**config.mk**
```make
export PLATFORM = asap7
export DESIGN_NAME = tc_pl_cap_gain_seq_flat
export DESIGN_NICKNAME = d
export VERILOG_FILES = /design/src/rtl/tc_pl_cap_gain_pkg.sv /design/src/rtl/tc_pl_cap_gain_seq_if.sv /design/src/rtl/tc_pl_cap_gain_tmr.sv /design/src/rtl/tc_pl_cap_gain_seq.sv /design/src/flat_wrapper.sv
export SDC_FILE = /design/constraint.sdc
export NUM_CORES = 1
export LEC_CHECK = 0
export ABC_AREA = 1
export BUFFER_PORTS_ARGS = -buffer_cell BUFx2_ASAP7_75t_R
export CAP_MARGIN = 20
export CORE_UTILIZATION = 40
export CORNER = WC
export CTS_BUF_LIST = BUFx2_ASAP7_75t_R
export CTS_CLUSTER_DIAMETER = 8
export DETAILED_ROUTE_END_ITERATION = 8
export GPL_ROUTABILITY_DRIVEN = 0
export PLACE_DENSITY = 0.76
export SYNTH_ARGS = -nofsm -noshare
export SYNTH_HDL_FRONTEND = slang
export SYNTH_SLANG_ARGS = --single-unit
export TNS_END_PERCENT = 30
```
**constraint.sdc**
```tcl
# times in ps, capacitances in fF
create_clock -name clk125 -period 1380 [get_ports clk125]
set_input_delay 207 -clock clk125 [delete_from_list [all_inputs] [get_ports clk125]]
set_output_delay 207 -clock clk125 [all_outputs]
set_load 1 [all_outputs]
```
**src/rtl/tc_pl_cap_gain_pkg.sv**
```systemverilog
// Shared types and default widths for the capture-channel gain sequencer.
package tc_pl_cap_gain_pkg;

  localparam int GAIN_W         = 2;
  localparam int DAC_W          = 32;
  localparam int LMH_W          = 6;
  localparam int RELAY_W        = 4;
  localparam int SETTLE_CYC_DEF = 1250;

  typedef enum logic [2:0] {
    ST_IDLE   = 3'd0,
    ST_RELAY  = 3'd1,
    ST_SETTLE = 3'd2,
    ST_LMH    = 3'd3,
    ST_DACA   = 3'd4,
    ST_DACB   = 3'd5,
    ST_DELAY  = 3'd6,
    ST_DONE   = 3'd7
  } state_e;

  function automatic int max_int(input int a, input int b);
    return (a > b) ? a : b;
  endfunction

endpackage

```
**src/rtl/tc_pl_cap_gain_seq_if.sv**
```systemverilog
// Request/done handshake bundle between the gain sequencer and the FDA/DAC SPI serializers.
interface tc_pl_cap_gain_seq_if #(
  parameter int LMH_W = 6,
  parameter int DAC_W = 32
);
  logic             lmh_req;
  logic [LMH_W-1:0] lmh_data;
  logic             lmh_done;
  logic             dac_req;
  logic             dac_sel;
  logic [DAC_W-1:0] dac_data;
  logic             dac_done;

  modport master (
    output lmh_req, lmh_data, dac_req, dac_sel, dac_data,
    input  lmh_done, dac_done
  );

  modport slave (
    input  lmh_req, lmh_data, dac_req, dac_sel, dac_data,
    output lmh_done, dac_done
  );
endinterface

```
**src/rtl/tc_pl_cap_gain_tmr.sv**
```systemverilog
// Loadable down-counter that stops at zero; shared by settle, post-delay and timeout.
module tc_pl_cap_gain_tmr #(
  parameter int W = 32
) (
  input  logic         clk,
  input  logic         rst,
  input  logic         load_i,
  input  logic [W-1:0] load_val_i,
  output logic         zero_o
);
  logic [W-1:0] cnt_q;

  always_ff @(posedge clk) begin
    if (rst)                cnt_q <= '0;
    else if (load_i)        cnt_q <= load_val_i;
    else if (cnt_q != '0)   cnt_q <= cnt_q - 1'b1;
  end

  assign zero_o = (cnt_q == '0);
endmodule

```
**src/rtl/tc_pl_cap_gain_seq.sv**
```systemverilog
// Gain-change sequencer: relay -> settle -> LMH SPI -> DAC A/B SPI -> post-delay -> gain_cmpt.
// Optional handshake timeout with sticky gain_err is built when CAP_GAIN_TIMEOUT_EN is defined.
module tc_pl_cap_gain_seq #(
  parameter int GAIN_W     = tc_pl_cap_gain_pkg::GAIN_W,
  parameter int DAC_W      = tc_pl_cap_gain_pkg::DAC_W,
  parameter int LMH_W      = tc_pl_cap_gain_pkg::LMH_W,
  parameter int RELAY_W    = tc_pl_cap_gain_pkg::RELAY_W,
  parameter int DEL_W      = 32,
  parameter int SETTLE_CYC = tc_pl_cap_gain_pkg::SETTLE_CYC_DEF,
  parameter int TO_CYC     = 65535
) (
  input  logic               clk125,
  input  logic               rst,
  input  logic [GAIN_W-1:0]  gain_value,
  input  logic               gain_en,
  input  logic [DEL_W-1:0]   cap_gain_del,
  input  logic [DAC_W-1:0]   cap_gain0_dacA, cap_gain1_dacA, cap_gain2_dacA, cap_gain3_dacA,
  input  logic [DAC_W-1:0]   cap_gain0_dacB, cap_gain1_dacB, cap_gain2_dacB, cap_gain3_dacB,
  input  logic [LMH_W-1:0]   cap_gain0_lmh, cap_gain1_lmh, cap_gain2_lmh, cap_gain3_lmh,
  input  logic [RELAY_W-1:0] cap_gain0_relay, cap_gain1_relay, cap_gain2_relay, cap_gain3_relay,
  output logic [RELAY_W-1:0] relay_out,
  tc_pl_cap_gain_seq_if.master spi,
  output logic               busy,
  output logic               gain_cmpt,
  output logic               gain_err
);
  import tc_pl_cap_gain_pkg::*;

  localparam int TMR_W = max_int(DEL_W, max_int($clog2(SETTLE_CYC + 1), $clog2(TO_CYC + 1)));

  state_e              state_q, state_d;
  logic                pend_vld_q, pend_vld_d;
  logic [GAIN_W-1:0]   pend_idx_q, pend_idx_d;
  logic                acc;
  logic [GAIN_W-1:0]   acc_idx;
  logic [RELAY_W-1:0]  relay_lat_q, relay_out_q, sel_relay;
  logic [LMH_W-1:0]    lmh_q, sel_lmh;
  logic [DAC_W-1:0]    daca_q, dacb_q, sel_daca, sel_dacb;
  logic [DEL_W-1:0]    del_q;
  logic                tmr_load, tmr_zero;
  logic [TMR_W-1:0]    tmr_val;
`ifdef CAP_GAIN_TIMEOUT_EN
  localparam logic [TMR_W-1:0] TO_LOAD = TMR_W'(TO_CYC - 1);
  logic                to_hit;
  logic                err_q;
`endif

  tc_pl_cap_gain_tmr #(.W(TMR_W)) u_tmr (
    .clk        (clk125),
    .rst        (rst),
    .load_i     (tmr_load),
    .load_val_i (tmr_val),
    .zero_o     (tmr_zero)
  );

  always_comb begin
    // NOTE: every signal gets a default before the case so no path leaves it unassigned (no latch).
    state_d    = state_q;
    acc        = 1'b0;
    acc_idx    = gain_value;
    pend_vld_d = pend_vld_q;
    pend_idx_d = pend_idx_q;
    tmr_load   = 1'b0;
    tmr_val    = '0;
`ifdef CAP_GAIN_TIMEOUT_EN
    to_hit     = 1'b0;
`endif
    case (state_q)
      ST_IDLE: if (gain_en || pend_vld_q) begin
        acc     = 1'b1;
        acc_idx = gain_en ? gain_value : pend_idx_q;
        state_d = ST_RELAY;
      end
      ST_RELAY: begin
        tmr_load = 1'b1;
        tmr_val  = TMR_W'(SETTLE_CYC - 1);
        state_d  = ST_SETTLE;
      end
      ST_SETTLE: if (tmr_zero) begin
        state_d = ST_LMH;
`ifdef CAP_GAIN_TIMEOUT_EN
        tmr_load = 1'b1;
        tmr_val  = TO_LOAD;
`endif
      end
      ST_LMH, ST_DACA, ST_DACB: begin
        if ((state_q == ST_LMH) ? spi.lmh_done : spi.dac_done) begin
          if (state_q == ST_DACB) begin
            if (del_q == '0) state_d = ST_DONE;
            else begin
              state_d  = ST_DELAY;
              tmr_load = 1'b1;
              tmr_val  = TMR_W'(del_q - DEL_W'(1));
            end
          end else begin
            state_d = (state_q == ST_LMH) ? ST_DACA : ST_DACB;
`ifdef CAP_GAIN_TIMEOUT_EN
            tmr_load = 1'b1;
            tmr_val  = TO_LOAD;
`endif
          end
        end
`ifdef CAP_GAIN_TIMEOUT_EN
        else if (tmr_zero) begin
          to_hit  = 1'b1;
          state_d = ST_DONE;
        end
`endif
      end
      ST_DELAY: if (tmr_zero) state_d = ST_DONE;
      ST_DONE: begin
        if (pend_vld_q) begin
          acc     = 1'b1;
          acc_idx = pend_idx_q;
          state_d = ST_RELAY;
        end else begin
          state_d = ST_IDLE;
        end
      end
      default: state_d = ST_IDLE;
    endcase

    // Accept consumes the slot; a request seen outside IDLE (including DONE) refills it.
    if (acc) pend_vld_d = 1'b0;
    if (gain_en && state_q != ST_IDLE) begin
      pend_vld_d = 1'b1;
      pend_idx_d = gain_value;
    end
  end

  always_comb begin
    sel_relay = cap_gain0_relay;
    sel_lmh   = cap_gain0_lmh;
    sel_daca  = cap_gain0_dacA;
    sel_dacb  = cap_gain0_dacB;
    case (acc_idx)
      GAIN_W'(1): begin
        sel_relay = cap_gain1_relay; sel_lmh = cap_gain1_lmh;
        sel_daca  = cap_gain1_dacA;  sel_dacb = cap_gain1_dacB;
      end
      GAIN_W'(2): begin
        sel_relay = cap_gain2_relay; sel_lmh = cap_gain2_lmh;
        sel_daca  = cap_gain2_dacA;  sel_dacb = cap_gain2_dacB;
      end
      GAIN_W'(3): begin
        sel_relay = cap_gain3_relay; sel_lmh = cap_gain3_lmh;
        sel_daca  = cap_gain3_dacA;  sel_dacb = cap_gain3_dacB;
      end
      default: ;
    endcase
  end

  always_ff @(posedge clk125) begin
    // NOTE: state registers use non-blocking assignments so every flop samples pre-edge values.
    if (rst) begin
      state_q     <= ST_IDLE;
      pend_vld_q  <= 1'b0;
      pend_idx_q  <= '0;
      relay_lat_q <= '0;
      relay_out_q <= '0;
      lmh_q       <= '0;
      daca_q      <= '0;
      dacb_q      <= '0;
      del_q       <= '0;
    end else begin
      state_q    <= state_d;
      pend_vld_q <= pend_vld_d;
      pend_idx_q <= pend_idx_d;
      if (acc) begin
        relay_lat_q <= sel_relay;
        lmh_q       <= sel_lmh;
        daca_q      <= sel_daca;
        dacb_q      <= sel_dacb;
        del_q       <= cap_gain_del;
      end
      if (state_q == ST_RELAY) relay_out_q <= relay_lat_q;
    end
  end

`ifdef CAP_GAIN_TIMEOUT_EN
  always_ff @(posedge clk125) begin
    if (rst)         err_q <= 1'b0;
    else if (acc)    err_q <= 1'b0;
    else if (to_hit) err_q <= 1'b1;
  end
  assign gain_err = err_q;
`else
  assign gain_err = 1'b0;
`endif

  // Requests and payloads decode straight from the state register, so they only move on transitions.
  assign spi.lmh_req  = (state_q == ST_LMH);
  assign spi.lmh_data = (state_q == ST_LMH) ? lmh_q : '0;
  assign spi.dac_req  = (state_q == ST_DACA) || (state_q == ST_DACB);
  assign spi.dac_sel  = (state_q == ST_DACB);
  assign spi.dac_data = (state_q == ST_DACA) ? daca_q :
                        (state_q == ST_DACB) ? dacb_q : '0;
  assign relay_out    = relay_out_q;
  assign busy         = (state_q != ST_IDLE);
  assign gain_cmpt    = (state_q == ST_DONE);
endmodule

```
**src/flat_wrapper.sv**
```systemverilog
// flat-port wrapper written by rule: the top's interface ports become plain ports
module tc_pl_cap_gain_seq_flat import tc_pl_cap_gain_pkg::*;
#(
  parameter int GAIN_W     = tc_pl_cap_gain_pkg::GAIN_W,
  parameter int DAC_W      = tc_pl_cap_gain_pkg::DAC_W,
  parameter int LMH_W      = tc_pl_cap_gain_pkg::LMH_W,
  parameter int RELAY_W    = tc_pl_cap_gain_pkg::RELAY_W,
  parameter int DEL_W      = 32,
  parameter int SETTLE_CYC = tc_pl_cap_gain_pkg::SETTLE_CYC_DEF,
  parameter int TO_CYC     = 65535
)
  (clk125, rst, gain_value, gain_en, cap_gain_del, cap_gain0_dacA, cap_gain1_dacA, cap_gain2_dacA, cap_gain3_dacA, cap_gain0_dacB, cap_gain1_dacB, cap_gain2_dacB, cap_gain3_dacB, cap_gain0_lmh, cap_gain1_lmh, cap_gain2_lmh, cap_gain3_lmh, cap_gain0_relay, cap_gain1_relay, cap_gain2_relay, cap_gain3_relay, relay_out, busy, gain_cmpt, gain_err, spi_lmh_req, spi_lmh_data, spi_dac_req, spi_dac_sel, spi_dac_data, spi_lmh_done, spi_dac_done);
  tc_pl_cap_gain_seq_if #(.LMH_W(LMH_W), .DAC_W(DAC_W)) spi_i ();
  input  logic clk125;
  input  logic rst;
  input  logic [GAIN_W-1:0] gain_value;
  input  logic gain_en;
  input  logic [DEL_W-1:0] cap_gain_del;
  input  logic [DAC_W-1:0] cap_gain0_dacA;
  input  logic [DAC_W-1:0] cap_gain1_dacA;
  input  logic [DAC_W-1:0] cap_gain2_dacA;
  input  logic [DAC_W-1:0] cap_gain3_dacA;
  input  logic [DAC_W-1:0] cap_gain0_dacB;
  input  logic [DAC_W-1:0] cap_gain1_dacB;
  input  logic [DAC_W-1:0] cap_gain2_dacB;
  input  logic [DAC_W-1:0] cap_gain3_dacB;
  input  logic [LMH_W-1:0] cap_gain0_lmh;
  input  logic [LMH_W-1:0] cap_gain1_lmh;
  input  logic [LMH_W-1:0] cap_gain2_lmh;
  input  logic [LMH_W-1:0] cap_gain3_lmh;
  input  logic [RELAY_W-1:0] cap_gain0_relay;
  input  logic [RELAY_W-1:0] cap_gain1_relay;
  input  logic [RELAY_W-1:0] cap_gain2_relay;
  input  logic [RELAY_W-1:0] cap_gain3_relay;
  output logic [RELAY_W-1:0] relay_out;
  output logic busy;
  output logic gain_cmpt;
  output logic gain_err;
  output wire logic [$bits(spi_i.lmh_req)-1:0] spi_lmh_req;
  output wire logic [$bits(spi_i.lmh_data)-1:0] spi_lmh_data;
  output wire logic [$bits(spi_i.dac_req)-1:0] spi_dac_req;
  output wire logic [$bits(spi_i.dac_sel)-1:0] spi_dac_sel;
  output wire logic [$bits(spi_i.dac_data)-1:0] spi_dac_data;
  input wire logic [$bits(spi_i.lmh_done)-1:0] spi_lmh_done;
  input wire logic [$bits(spi_i.dac_done)-1:0] spi_dac_done;
  assign spi_lmh_req = spi_i.lmh_req;
  assign spi_lmh_data = spi_i.lmh_data;
  assign spi_dac_req = spi_i.dac_req;
  assign spi_dac_sel = spi_i.dac_sel;
  assign spi_dac_data = spi_i.dac_data;
  assign spi_i.lmh_done = spi_lmh_done;
  assign spi_i.dac_done = spi_dac_done;
  tc_pl_cap_gain_seq #(.GAIN_W(GAIN_W), .DAC_W(DAC_W), .LMH_W(LMH_W), .RELAY_W(RELAY_W), .DEL_W(DEL_W), .SETTLE_CYC(SETTLE_CYC), .TO_CYC(TO_CYC)) u_core (.clk125(clk125), .rst(rst), .gain_value(gain_value), .gain_en(gain_en), .cap_gain_del(cap_gain_del), .cap_gain0_dacA(cap_gain0_dacA), .cap_gain1_dacA(cap_gain1_dacA), .cap_gain2_dacA(cap_gain2_dacA), .cap_gain3_dacA(cap_gain3_dacA), .cap_gain0_dacB(cap_gain0_dacB), .cap_gain1_dacB(cap_gain1_dacB), .cap_gain2_dacB(cap_gain2_dacB), .cap_gain3_dacB(cap_gain3_dacB), .cap_gain0_lmh(cap_gain0_lmh), .cap_gain1_lmh(cap_gain1_lmh), .cap_gain2_lmh(cap_gain2_lmh), .cap_gain3_lmh(cap_gain3_lmh), .cap_gain0_relay(cap_gain0_relay), .cap_gain1_relay(cap_gain1_relay), .cap_gain2_relay(cap_gain2_relay), .cap_gain3_relay(cap_gain3_relay), .relay_out(relay_out), .spi(spi_i), .busy(busy), .gain_cmpt(gain_cmpt), .gain_err(gain_err));
endmodule
```
# --- Word-level counts from Yosys, hierarchy flattened ---
# Index checks and enable logic that the tools add are counted.
classes:
  n_eq_ne: 14
  n_reduce_logical: 12
  n_addsub: 2
  n_mux: 36
op_table:
  columns: ["op", "n"]
  rows:
  - ["$mux W32", 7]
  - ["$pmux W32 S3", 2]
  - ["$logic_not A32 Y1", 2]
  - ["$pmux W32 S2", 1]
  - ["$sub A32 B1 Y32 const B", 2]
  - ["$reduce_bool A32 Y1", 1]
  - ["$pmux W3 S6", 1]
  - ["$pmux W6 S3", 1]
  - ["$mux W3", 5]
  - ["$eq A3 B3 Y1 const B", 4]
  - ["$pmux W4 S3", 1]
  - ["$mux W1", 11]
  - ["$ne A2 B1 Y1 const B", 4]
  - ["$eq A3 B2 Y1 const B", 2]
  - ["$mux W2", 3]
  - ["$mux W6", 1]
  - ["$eq A2 B2 Y1 const B", 2]
  - ["$pmux W1 S2", 2]
  - ["$pmux W2 S2", 1]
  - ["$reduce_and A4 Y1", 1]
  - ["$reduce_bool A2 Y1", 2]
  - ["$eq A3 B1 Y1 const B", 1]
  - ["$logic_not A3 Y1", 1]
  - ["$reduce_bool A3 Y1", 1]
  - ["other kinds (4)", 5]
word_totals:
  output_inout_bits: 48
  inputBits: 335
  wordCells: 74
  reg_bits: 148

# --- Longest topological paths before layout ---
# Gate-level depths: netlist of the first run.
depth:
  depth_word: 6
  depth_mapped: 12
  ltp_nobuf: 11

# --- Cells and area by module ---
# From an unflattened synthesis of the first run, not the netlist that was laid out.
hier_totals:
  cells_unflattened: 1728
  area_unflattened_um2: 196.815
by_module_without_submodules:
  columns: ["mod", "cells_per_inst", "n_inst", "area_per_inst_um2", "seq_area_each_um2"]
  rows:
  - ["tc_pl_cap_gain_seq", 1370, 1, 156.021, 33.826]
  - ["tc_pl_cap_gain_tmr", 358, 1, 40.795, 9.331]

# --- Least setup slack after synthesis of the first run ---
# No wires, ideal clock.
synth_path:
  path_kind: "input-to-reg"
  from: "input port gain_en"
  to: "register u_core.daca_q[11]"
  t_arrival_ps: 546.9
  setup_ps: 10.5
  slack_ps: 822.6
  t_required_ps: 1369.5
  n_path_buf: 2
  path_stages: 10
  cell_sequence: "INVx1 AO21x1 NAND2x1 AOI211x1 BUFx4f NAND2x2 INVx5 BUFx12f AOI21x1 AOI21x1"
synth_via:
  elab_chain_cells: 5
  word_cells_on_any_way: 10
  cone_classes: "eq/ne: 3; mux: 6; reduce/logical: 1"
synth_rtl:
  columns: ["item", "line", "rtl"]
  rows:
  - ["from (decl)", "flat_wrapper.sv:17", "input logic gain_en;"]
  - ["$mux W2 or $logic_or A1 B1 Y1 (tied branches)", "tc_pl_cap_gain_seq.sv:71, tc_pl_cap_gain_seq.sv:69", null]
  - ["$mux W2", "tc_pl_cap_gain_seq.sv:69", "ST_IDLE: if (gain_en || pend_vld_q) begin"]
  - ["$pmux W2 S2", "tc_pl_cap_gain_seq.sv:68", "case (state_q)"]
  - ["$eq A2 B2 Y1 or $eq A2 B1 Y1 (tied branches)", "tc_pl_cap_gain_seq.sv:136", "case (acc_idx)"]
  - ["$pmux W32 S3", "tc_pl_cap_gain_seq.sv:136", null]
  - ["to (signal assigned)", "tc_pl_cap_gain_seq.sv:172", "daca_q <= sel_daca;"]
  - ["to (decl)", "tc_pl_cap_gain_seq.sv:38", "logic [DAC_W-1:0] daca_q, dacb_q, sel_daca, sel_dacb;"]
# Several ways; a longest one is shown, not always the timed one.
# A chain may end at the register's enable or synchronous reset.

# --- Worst setup path after layout of the first run ---
layout_path:
  from: "register u_core.state_q[2]"
  to: "register u_core.u_tmr.cnt_q[7]"
layout_via:
  elab_chain_cells: 5
  word_cells_on_any_way: 14
  cone_classes: "eq/ne: 4; mux: 8; reduce/logical: 2"
layout_rtl:
  columns: ["item", "line", "rtl"]
  rows:
  - ["from (decl)", "tc_pl_cap_gain_seq.sv:31", "state_e state_q, state_d;"]
  - ["from (signal assigned)", "tc_pl_cap_gain_seq.sv:166", "state_q <= state_d;"]
  - ["$eq A3 B3 Y1 or $eq A3 B2 Y1 (tied branches)", "tc_pl_cap_gain_seq.sv:68, tc_pl_cap_gain_seq.sv:88, tc_pl_cap_gain_seq.sv:87", null]
  - ["$mux W32, or another cell as far along", "tc_pl_cap_gain_seq.sv:88", "if (state_q == ST_DACB) begin"]
  - ["$mux W32 or $mux W1 (tied branches)", "tc_pl_cap_gain_seq.sv:87", "if ((state_q == ST_LMH) ? spi.lmh_done : spi.dac_done) begin"]
  - ["$pmux W32 S2 or $pmux W1 S2 (tied branches)", "tc_pl_cap_gain_seq.sv:68", null]
  - ["$mux W32 or $reduce_bool A2 Y1 (tied branches)", null, null]
  - ["to (signal assigned)", "tc_pl_cap_gain_tmr.sv:15", "else if (load_i) cnt_q <= load_val_i;"]
  - ["to (signal assigned)", "tc_pl_cap_gain_tmr.sv:16", "else if (cnt_q != '0) cnt_q <= cnt_q - 1'b1;"]
  - ["to (decl)", "tc_pl_cap_gain_tmr.sv:11", "logic [W-1:0] cnt_q;"]
# Several ways; a longest one is shown, not always the timed one.

==> flow_metrics.py, run 1 <==
metrics = {
    "setup_path": {
        "cp_top_family": "buffers and inverters",
        "crit_path_end_kind": "flip-flop",
        "required_ps": 1517,
        "cp_max_fo": 38,
        "crit_type": "reg -> reg",
        "cp_slowest_cell": "DFFHQNx1",
        "cp_num_buf_inv": 5,
        "path_cells": "INVx2 > OR3x1 > INVx4 > OA21x2 > AOI21x1 > BUFx2 > INVx2 > OAI21x1 > BUFx2 > NOR2x1",
        "slowest_delay_ps": 118,
        "worstPathArrival_ps": 1045,
        "startpoint_type": "flip-flop",
    },
    "layout": {
        "drive_gt1_share_pct": 35.5,
        "syn_to_final_growth_pct": 13.4,
        "nFillCells": 2183,
        "final_core_util_pct": 46.1,
        "nets": 2130,
        "n_antenna_cell": 0,
    },
    "clock_tree": {
        "cts_setup_buffers": 0,
        "cts_resized": 0,
        "cts_sinks": 148,
        "htree_levels": 4,
        "clockBufferDepth": 2,
        "cts_tree": "built",
        "clockRootBuffer": "BUFx2",
        "cts_inserted_buffers": 17,
        "postCtsHoldBufs": 0,
        "clk_pin_slew_worst_paths_ps": 57,
        "clock_latency_ps": 139,
    },
    "grt": {
        "grt_pass1_vias": 13563,
        "grt.overflow.total": 0,
        "grt_pass1_wl_um": 6950,
        "track_usage_pct": 10.7,
        "grt_max_degree": 96,
    },
    "timing": {
        "slew_headroom_pct": 6.62,
        "tns_ps": 0,
        "fin_crit_ps": 908,
        "hold_violations": 0,
        "setup_slack_ps": 472,
        "skew_ps": 14.1,
        "min_period_over_period_pct": 65.8,
        "finalSetupViolations": 0,
        "hold_slack_ps": 81.9,
        "drv_slew": 0,
        "maxClockFrequency_mhz": 1100,
        "rsz0062_at_grt": "false",
        "worst_slew_pin_slew_ps": 299,
    },
    "yosys": {
        "ys_seq_area_share_pct": 25.0,
        "yosysWarnings": 1,
        "synthCells": 1536,
        "synth_area_per_cell_um2": 0.113,
        "synth.top_cell.area_share_pct": 25.0,
        "ys.flop_type": "DFFHQNx1",
        "synth_area_leader_cell": "DFFHQNx1",
        "ys_ff_latch": 148,
        "synth_area_um2": 173,
        "synthesis.nets": 1871,
        "synth_cell_types": 39,
        "synth-async-reset-ratio_pct": 0,
        "synthTopCellsByArea": "DFFHQNx1 (25%), AOI21x1 (8.7%), NOR2x1 (6.7%), AND3x1 (6.2%), OA21x2 (6.1%)",
    },
    "pwr": {
        "ir_worst_vdd_v": 0.00206,
        "p_sw_share_pct": 48.6,
        "power_uw": 793,
        "comb_power_share_pct": 66.8,
        "power.share.clock_pct": 6.5,
        "leakagePower_nw": 2230,
        "power_switching_uw": 385,
        "p_seq_share_pct": 26.7,
        "internal-power_uw": 406,
        "pwr_density_cell_nw_per_um2": 4050,
    },
    "drt": {
        "drt_wl_total_um": 4590,
        "avgRoutedWirePerCell_um": 2.34,
        "drt_pass1_iterations": 4,
        "drc": 0,
        "via_per_inst": 7.05,
        "drt-initial-drc-count": 242,
        "vias": 13815,
        "drtAntennaViolNets": 0,
    },
    "status": {
        "status": "complete, no violations",
    },
    "die": {
        "die_height_um": 22.8,
        "core-area_um2": 426,
        "die_area_um2": 519,
        "die_w_um": 22.8,
        "start_util_pct": 40.6,
        "rows": 76,
        "pin_count": 383,
    },
    "placement": {
        "port_buffers": 381,
        "dp_slack_ps": 476,
        "hpwl_um": 3530,
    },
    "hold_path": {
        "worstHoldPathType": "reg -> reg",
    },
    "flow_run": {
        "maxCapViolCount": 0,
    },
}
## final timing paths
kind                                          start                                  to  slack [ps]  cells past startpoint
setup / recovery     u_core.state_q[2]$_SDFFE_PP0P_  u_core.u_tmr.cnt_q[7]$_SDFFE_PP0P_         472                     10
hold / removal    u_core.pend_idx_q[0]$_SDFFE_PP0P_   u_core.pend_idx_q[0]$_SDFFE_PP0P_          82                      1
setup reg to reg     u_core.state_q[2]$_SDFFE_PP0P_  u_core.u_tmr.cnt_q[7]$_SDFFE_PP0P_         472                     10
hold reg to reg   u_core.pend_idx_q[0]$_SDFFE_PP0P_   u_core.pend_idx_q[0]$_SDFFE_PP0P_          82                      1
## Yosys cell counts, types with 2 or more instances
master    instances
XNOR2x2           7
BUFx2           122
AOI22x1           7
AND2x2           19
OAI21x1          79
NOR2x2           21
DFFHQNx1        148
NAND2x2           9
NAND2x1         117
BUFx6f            3
BUFx12f           3
NOR3x1           56
OA21x2          103
AND3x1          122
AOI21x1         129
AO32x1           32
AO21x1           93
BUFx3            22
INVx1           219
OR2x2             2
BUFx4f            5
AND4x1            3
INVx2             6
OR3x1            12
NOR2x1          132
NAND3x2           3
XOR2x2           20
NAND3x1          13
OA211x2          18
INVx3             2
## routing by layer
layer,global-route usage [%],up-vias,routed length [µm],share of wire (%)
M5,3.72,2,270,5.9
M3,21.9,882,2210,48
M7,0,-,0,0
M6,0,0,0,0
M2,20.8,7175,1500,33
M1,-,5517,-,-
M4,6.18,239,612,13
## flip-flops by register name, indices dropped and copies added (netlist names)
| register | cells |
|---|---|
| u_core.daca_q | 32 |
| u_core.dacb_q | 32 |
| u_core.del_q | 32 |
| u_core.u_tmr.cnt_q | 32 |
| u_core.lmh_q | 6 |
| u_core.relay_lat_q | 4 |
| u_core.relay_out | 4 |
| u_core.state_q | 3 |
| u_core.pend_idx_q | 2 |
| u_core.pend_vld_q | 1 |
## layout by cell type (no fill, tap or decap), types with 2 or more instances in the layout
| cell type | instances |
|---|---|
| AND2x2 | 19 |
| AND3x1 | 122 |
| AND4x1 | 3 |
| AO21x1 | 93 |
| AO32x1 | 32 |
| AOI21x1 | 129 |
| AOI22x1 | 7 |
| BUFx2 | 407 |
| BUFx3 | 7 |
| DFFHQNx1 | 148 |
| INVx1 | 218 |
| INVx2 | 10 |
| INVx3 | 6 |
| INVx4 | 3 |
| INVx6 | 2 |
| NAND2x1 | 117 |
| NAND2x2 | 9 |
| NAND3x1 | 13 |
| NAND3x2 | 3 |
| NOR2x1 | 132 |
| NOR2x2 | 21 |
| NOR3x1 | 56 |
| OA211x2 | 18 |
| OA21x2 | 103 |
| OAI21x1 | 79 |
| OR2x2 | 2 |
| OR3x1 | 12 |
| XNOR2x2 | 7 |
| XOR2x2 | 20 |
## worst reg2reg max path: stages, from the launching register on
cell      delay, ps
DFFHQNx1        118
INVx2           108
OR3x1           111
INVx4            30
OA21x2           52
AOI21x1          19
BUFx2           115
INVx2           101
OAI21x1         118
BUFx2           103
NOR2x1           36
## layout make-up
cell class                      count  area, µm²  share of cell area (%)
Clock inverter                     11      0.816                   0.416
Timing Repair Buffer              396       29.1                    14.8
Multi-Input combinational cell   1002        107                    54.4
Tie cell                            1     0.0437                  0.0223
Tap cell                          152       4.43                    2.26
Clock buffer                       20       1.46                   0.744
Inverter                          229       10.3                    5.27
Sequential cell                   148       43.2                    22.0
## power by group through the flow
stage | combinational (mW) | clock [mW] | sequential (mW)
global placement | 0.522 | 0 | 0.216
CTS | 0.529 | 0.0524 | 0.212
floorplan | 0.484 | 0 | 0.209
finish | 0.530 | 0.0517 | 0.212
global route | 0.556 | 0.0559 | 0.215
detailed placement | 0.528 | 0 | 0.217
## through the flow
stage | cells | area (µm²)
floorplan | 1536 | 173
global placement | 1928 | 194
detailed placement | 1928 | 194
CTS | 1959 | 196
global route | 1959 | 196
finish | 1959 | 196
## cells by family after synthesis
kind of cell	count (synthesis)	share of synthesized area [%]
buffers and inverters	385	13.3
flip-flops	148	25.0
AND/OR/NAND/NOR	510	30.1
XOR/XNOR	27	2.50
other	1	0.0253
AO/OA/AOI/OAI	465	29.1
Power figures use the tool's default switching activity.
==> run 2: changes to the inputs <==
PLACE_DENSITY = 0.78   (was 0.76)
clock period = 795 ps   (was 1380 ps; I/O delays follow)
==> run 2 against run 1 <==
Global-route usage is 0.71 points higher. Register-to-register slack lost 370 ps. Via count is 4.8% higher. Sequential share of layout area down 0.45 points. Worst hold slack worse by 58 ps. Sequential power increased by 74%. Non-clock buffer count increased by 58. Cell count rose by 2.8%. Critical path depth down 5. Count of clock-buffer cells in the layout shrank 2. Wire length increased by 6.8%. Flip-flop and latch count unchanged.
==> flow_metrics.py, run 2 (synthesized netlist as in run 1, its figures left out) <==
metrics = {
    "setup_path": {
        "cp_max_fo": 33,
        "reg2regPathDepth": 8,
        "crit_type": "reg -> out",
        "reg2reg_to": "u_core.dacb_q[21]$_SDFFE_PP0P_",
        "crit_path_end_kind": "output pin",
        "reg2reg_slack_ps": 106,
        "regToRegStartpoint": "u_core.state_q[1]$_SDFFE_PP0P_",
        "crit_end": "spi_dac_data[12]",
        "required_ps": 676,
        "startpoint": "u_core.state_q[2]$_SDFFE_PP0P_",
        "worstPathArrival_ps": 594,
        "startpoint_type": "flip-flop",
    },
    "placement": {
        "port_buffers": 381,
        "hpwl_um": 3720,
    },
    "timing": {
        "finalSetupViolations": 0,
        "min_period_over_period_pct": 89.7,
        "tns_ps": 0,
        "drv_slew": 0,
        "hold_violations": 0,
        "fin_crit_ps": 713,
        "slew_headroom_pct": 6.10,
        "skew_ps": 11.4,
        "rsz0062_at_grt": "false",
        "worst_slew_pin_slew_ps": 300,
        "maxClockFrequency_mhz": 1400,
    },
    "layout": {
        "final_core_util_pct": 47.0,
        "drive_gt1_share_pct": 37.3,
        "regArea_um2": 43.2,
        "nFillCells": 2108,
        "syn_to_final_growth_pct": 15.7,
        "multi_input_area_um2": 107,
        "layout_common_cells": "BUFx2 (460), INVx1 (218), DFFHQNx1 (148)",
        "final_common_cell": "BUFx2",
        "nets": 2188,
        "n_antenna_cell": 0,
    },
    "grt": {
        "grt_pass1_vias": 14080,
        "grt_pass1_wl_um": 7370,
        "grt.overflow.total": 0,
        "grt_max_degree": 98,
        "track_usage_pct": 11.5,
    },
    "pwr": {
        "ir_worst_vdd_v": 0.00372,
        "p_sw_share_pct": 48.7,
        "comb_power_share_pct": 67.2,
        "power.share.clock_pct": 6.0,
        "pwr_density_cell_nw_per_um2": 6860,
        "p_seq_share_pct": 26.8,
        "leakagePower_nw": 2280,
        "power_switching_uw": 669,
        "internal-power_uw": 701,
    },
    "status": {
        "status": "complete, no violations",
    },
    "hold_path": {
        "worstHoldPathType": "in -> reg",
    },
    "die": {
        "pin_count": 383,
        "start_util_pct": 40.6,
        "core-area_um2": 426,
        "die_area_um2": 519,
        "die_height_um": 22.8,
        "rows": 76,
        "die_w_um": 22.8,
    },
    "clock_tree": {
        "cts_sinks": 148,
        "cts_resized": 0,
        "cts_inserted_buffers": 17,
        "clk_pin_slew_worst_paths_ps": 61,
        "clock_latency_ps": 138,
        "cts_tree": "built",
        "htree_levels": 4,
        "clockBufferDepth": 2,
        "clockRootBuffer": "BUFx2",
    },
    "drt": {
        "drt_wl_total_um": 4900,
        "via_per_inst": 7.19,
        "vias": 14481,
        "drc": 0,
        "drtAntennaViolNets": 0,
        "drt-initial-drc-count": 261,
        "avgRoutedWirePerCell_um": 2.43,
        "drt_pass1_iterations": 4,
    },
    "flow_run": {
        "maxCapViolCount": 0,
    },
}
-- run 2: how the worst min path moves through the flow --
| stage | from | to | slack (ps) | cells past startpoint |
|---|---|---|---|---|
| after floorplan | u_core.pend_idx_q[0]$_SDFFE_PP0P_ | u_core.pend_idx_q[0]$_SDFFE_PP0P_ | 79 | 1 |
| after global placement | u_core.pend_idx_q[0]$_SDFFE_PP0P_ | u_core.pend_idx_q[0]$_SDFFE_PP0P_ | 81 | 1 |
| after detailed placement | u_core.pend_idx_q[0]$_SDFFE_PP0P_ | u_core.pend_idx_q[0]$_SDFFE_PP0P_ | 86 | 1 |
| after CTS | cap_gain0_dacA[3] | u_core.daca_q[3]$_SDFFE_PP0P_ | 0.3 | 3 |
| after global routing | cap_gain2_dacB[18] | u_core.dacb_q[18]$_SDFFE_PP0P_ | 2 | 4 |
| final | cap_gain1_dacA[28] | u_core.daca_q[28]$_SDFFE_PP0P_ | 24 | 4 |
-- run 2: power groups by stage --
stage / sequential (mW) / clock [mW] / combinational [mW]
final: 0.368 / 0.0822 / 0.921
after detailed placement: 0.377 / 0 / 0.914
after global routing: 0.374 / 0.0902 / 0.966
after floorplan: 0.363 / 0 / 0.839
after global placement: 0.375 / 0 / 0.904
after CTS: 0.368 / 0.0843 / 0.919
-- run 2: final cells by class --
class / instances / area share, %
clock buffers: 18 / 0.656
well taps: 152 / 2.21
repair buffers: 454 / 16.8
inverters: 229 / 5.17
flip-flops and latches: 148 / 21.6
tie cells: 1 / 0.0219
multi-input cells: 1002 / 53.3
clock inverters: 9 / 0.291
-- run 2: worst max-delay path, cell delays in order (launching register included) --
cell,delay (ps)
DFFHQNx1,119
INVx2,59
AND3x1,57
BUFx2,96
AO32x1,72
BUFx2,37
-- run 2: what timing repair did --
action,in CTS,in global routing
setup buffers,0,0
hold endpoints to repair,31,22
hold buffers,31,22
-- run 2: stage by stage --
step                total power [mW]  instance area, µm²  setup slack [ps]  instances  hold slack (ps)
detailed placement              1.29                 194               118       1933             85.7
global route                    1.43                 200              49.4       2013             1.79
global placement                1.28                 194               123       1933             81.2
floorplan                       1.20                 173               284       1536             79.0
CTS                             1.37                 199              79.0       1991            0.326
finish                          1.37                 200              81.9       2013             23.8
-- run 2: metal layers --
layer,up-vias,track usage (%),wire length [µm]
M1,5629,-,-
M2,7505,22.9,1570
M3,1114,23.3,2380
M4,231,5.93,688
M5,2,3.87,260
M6,0,0,3
M7,-,0,0
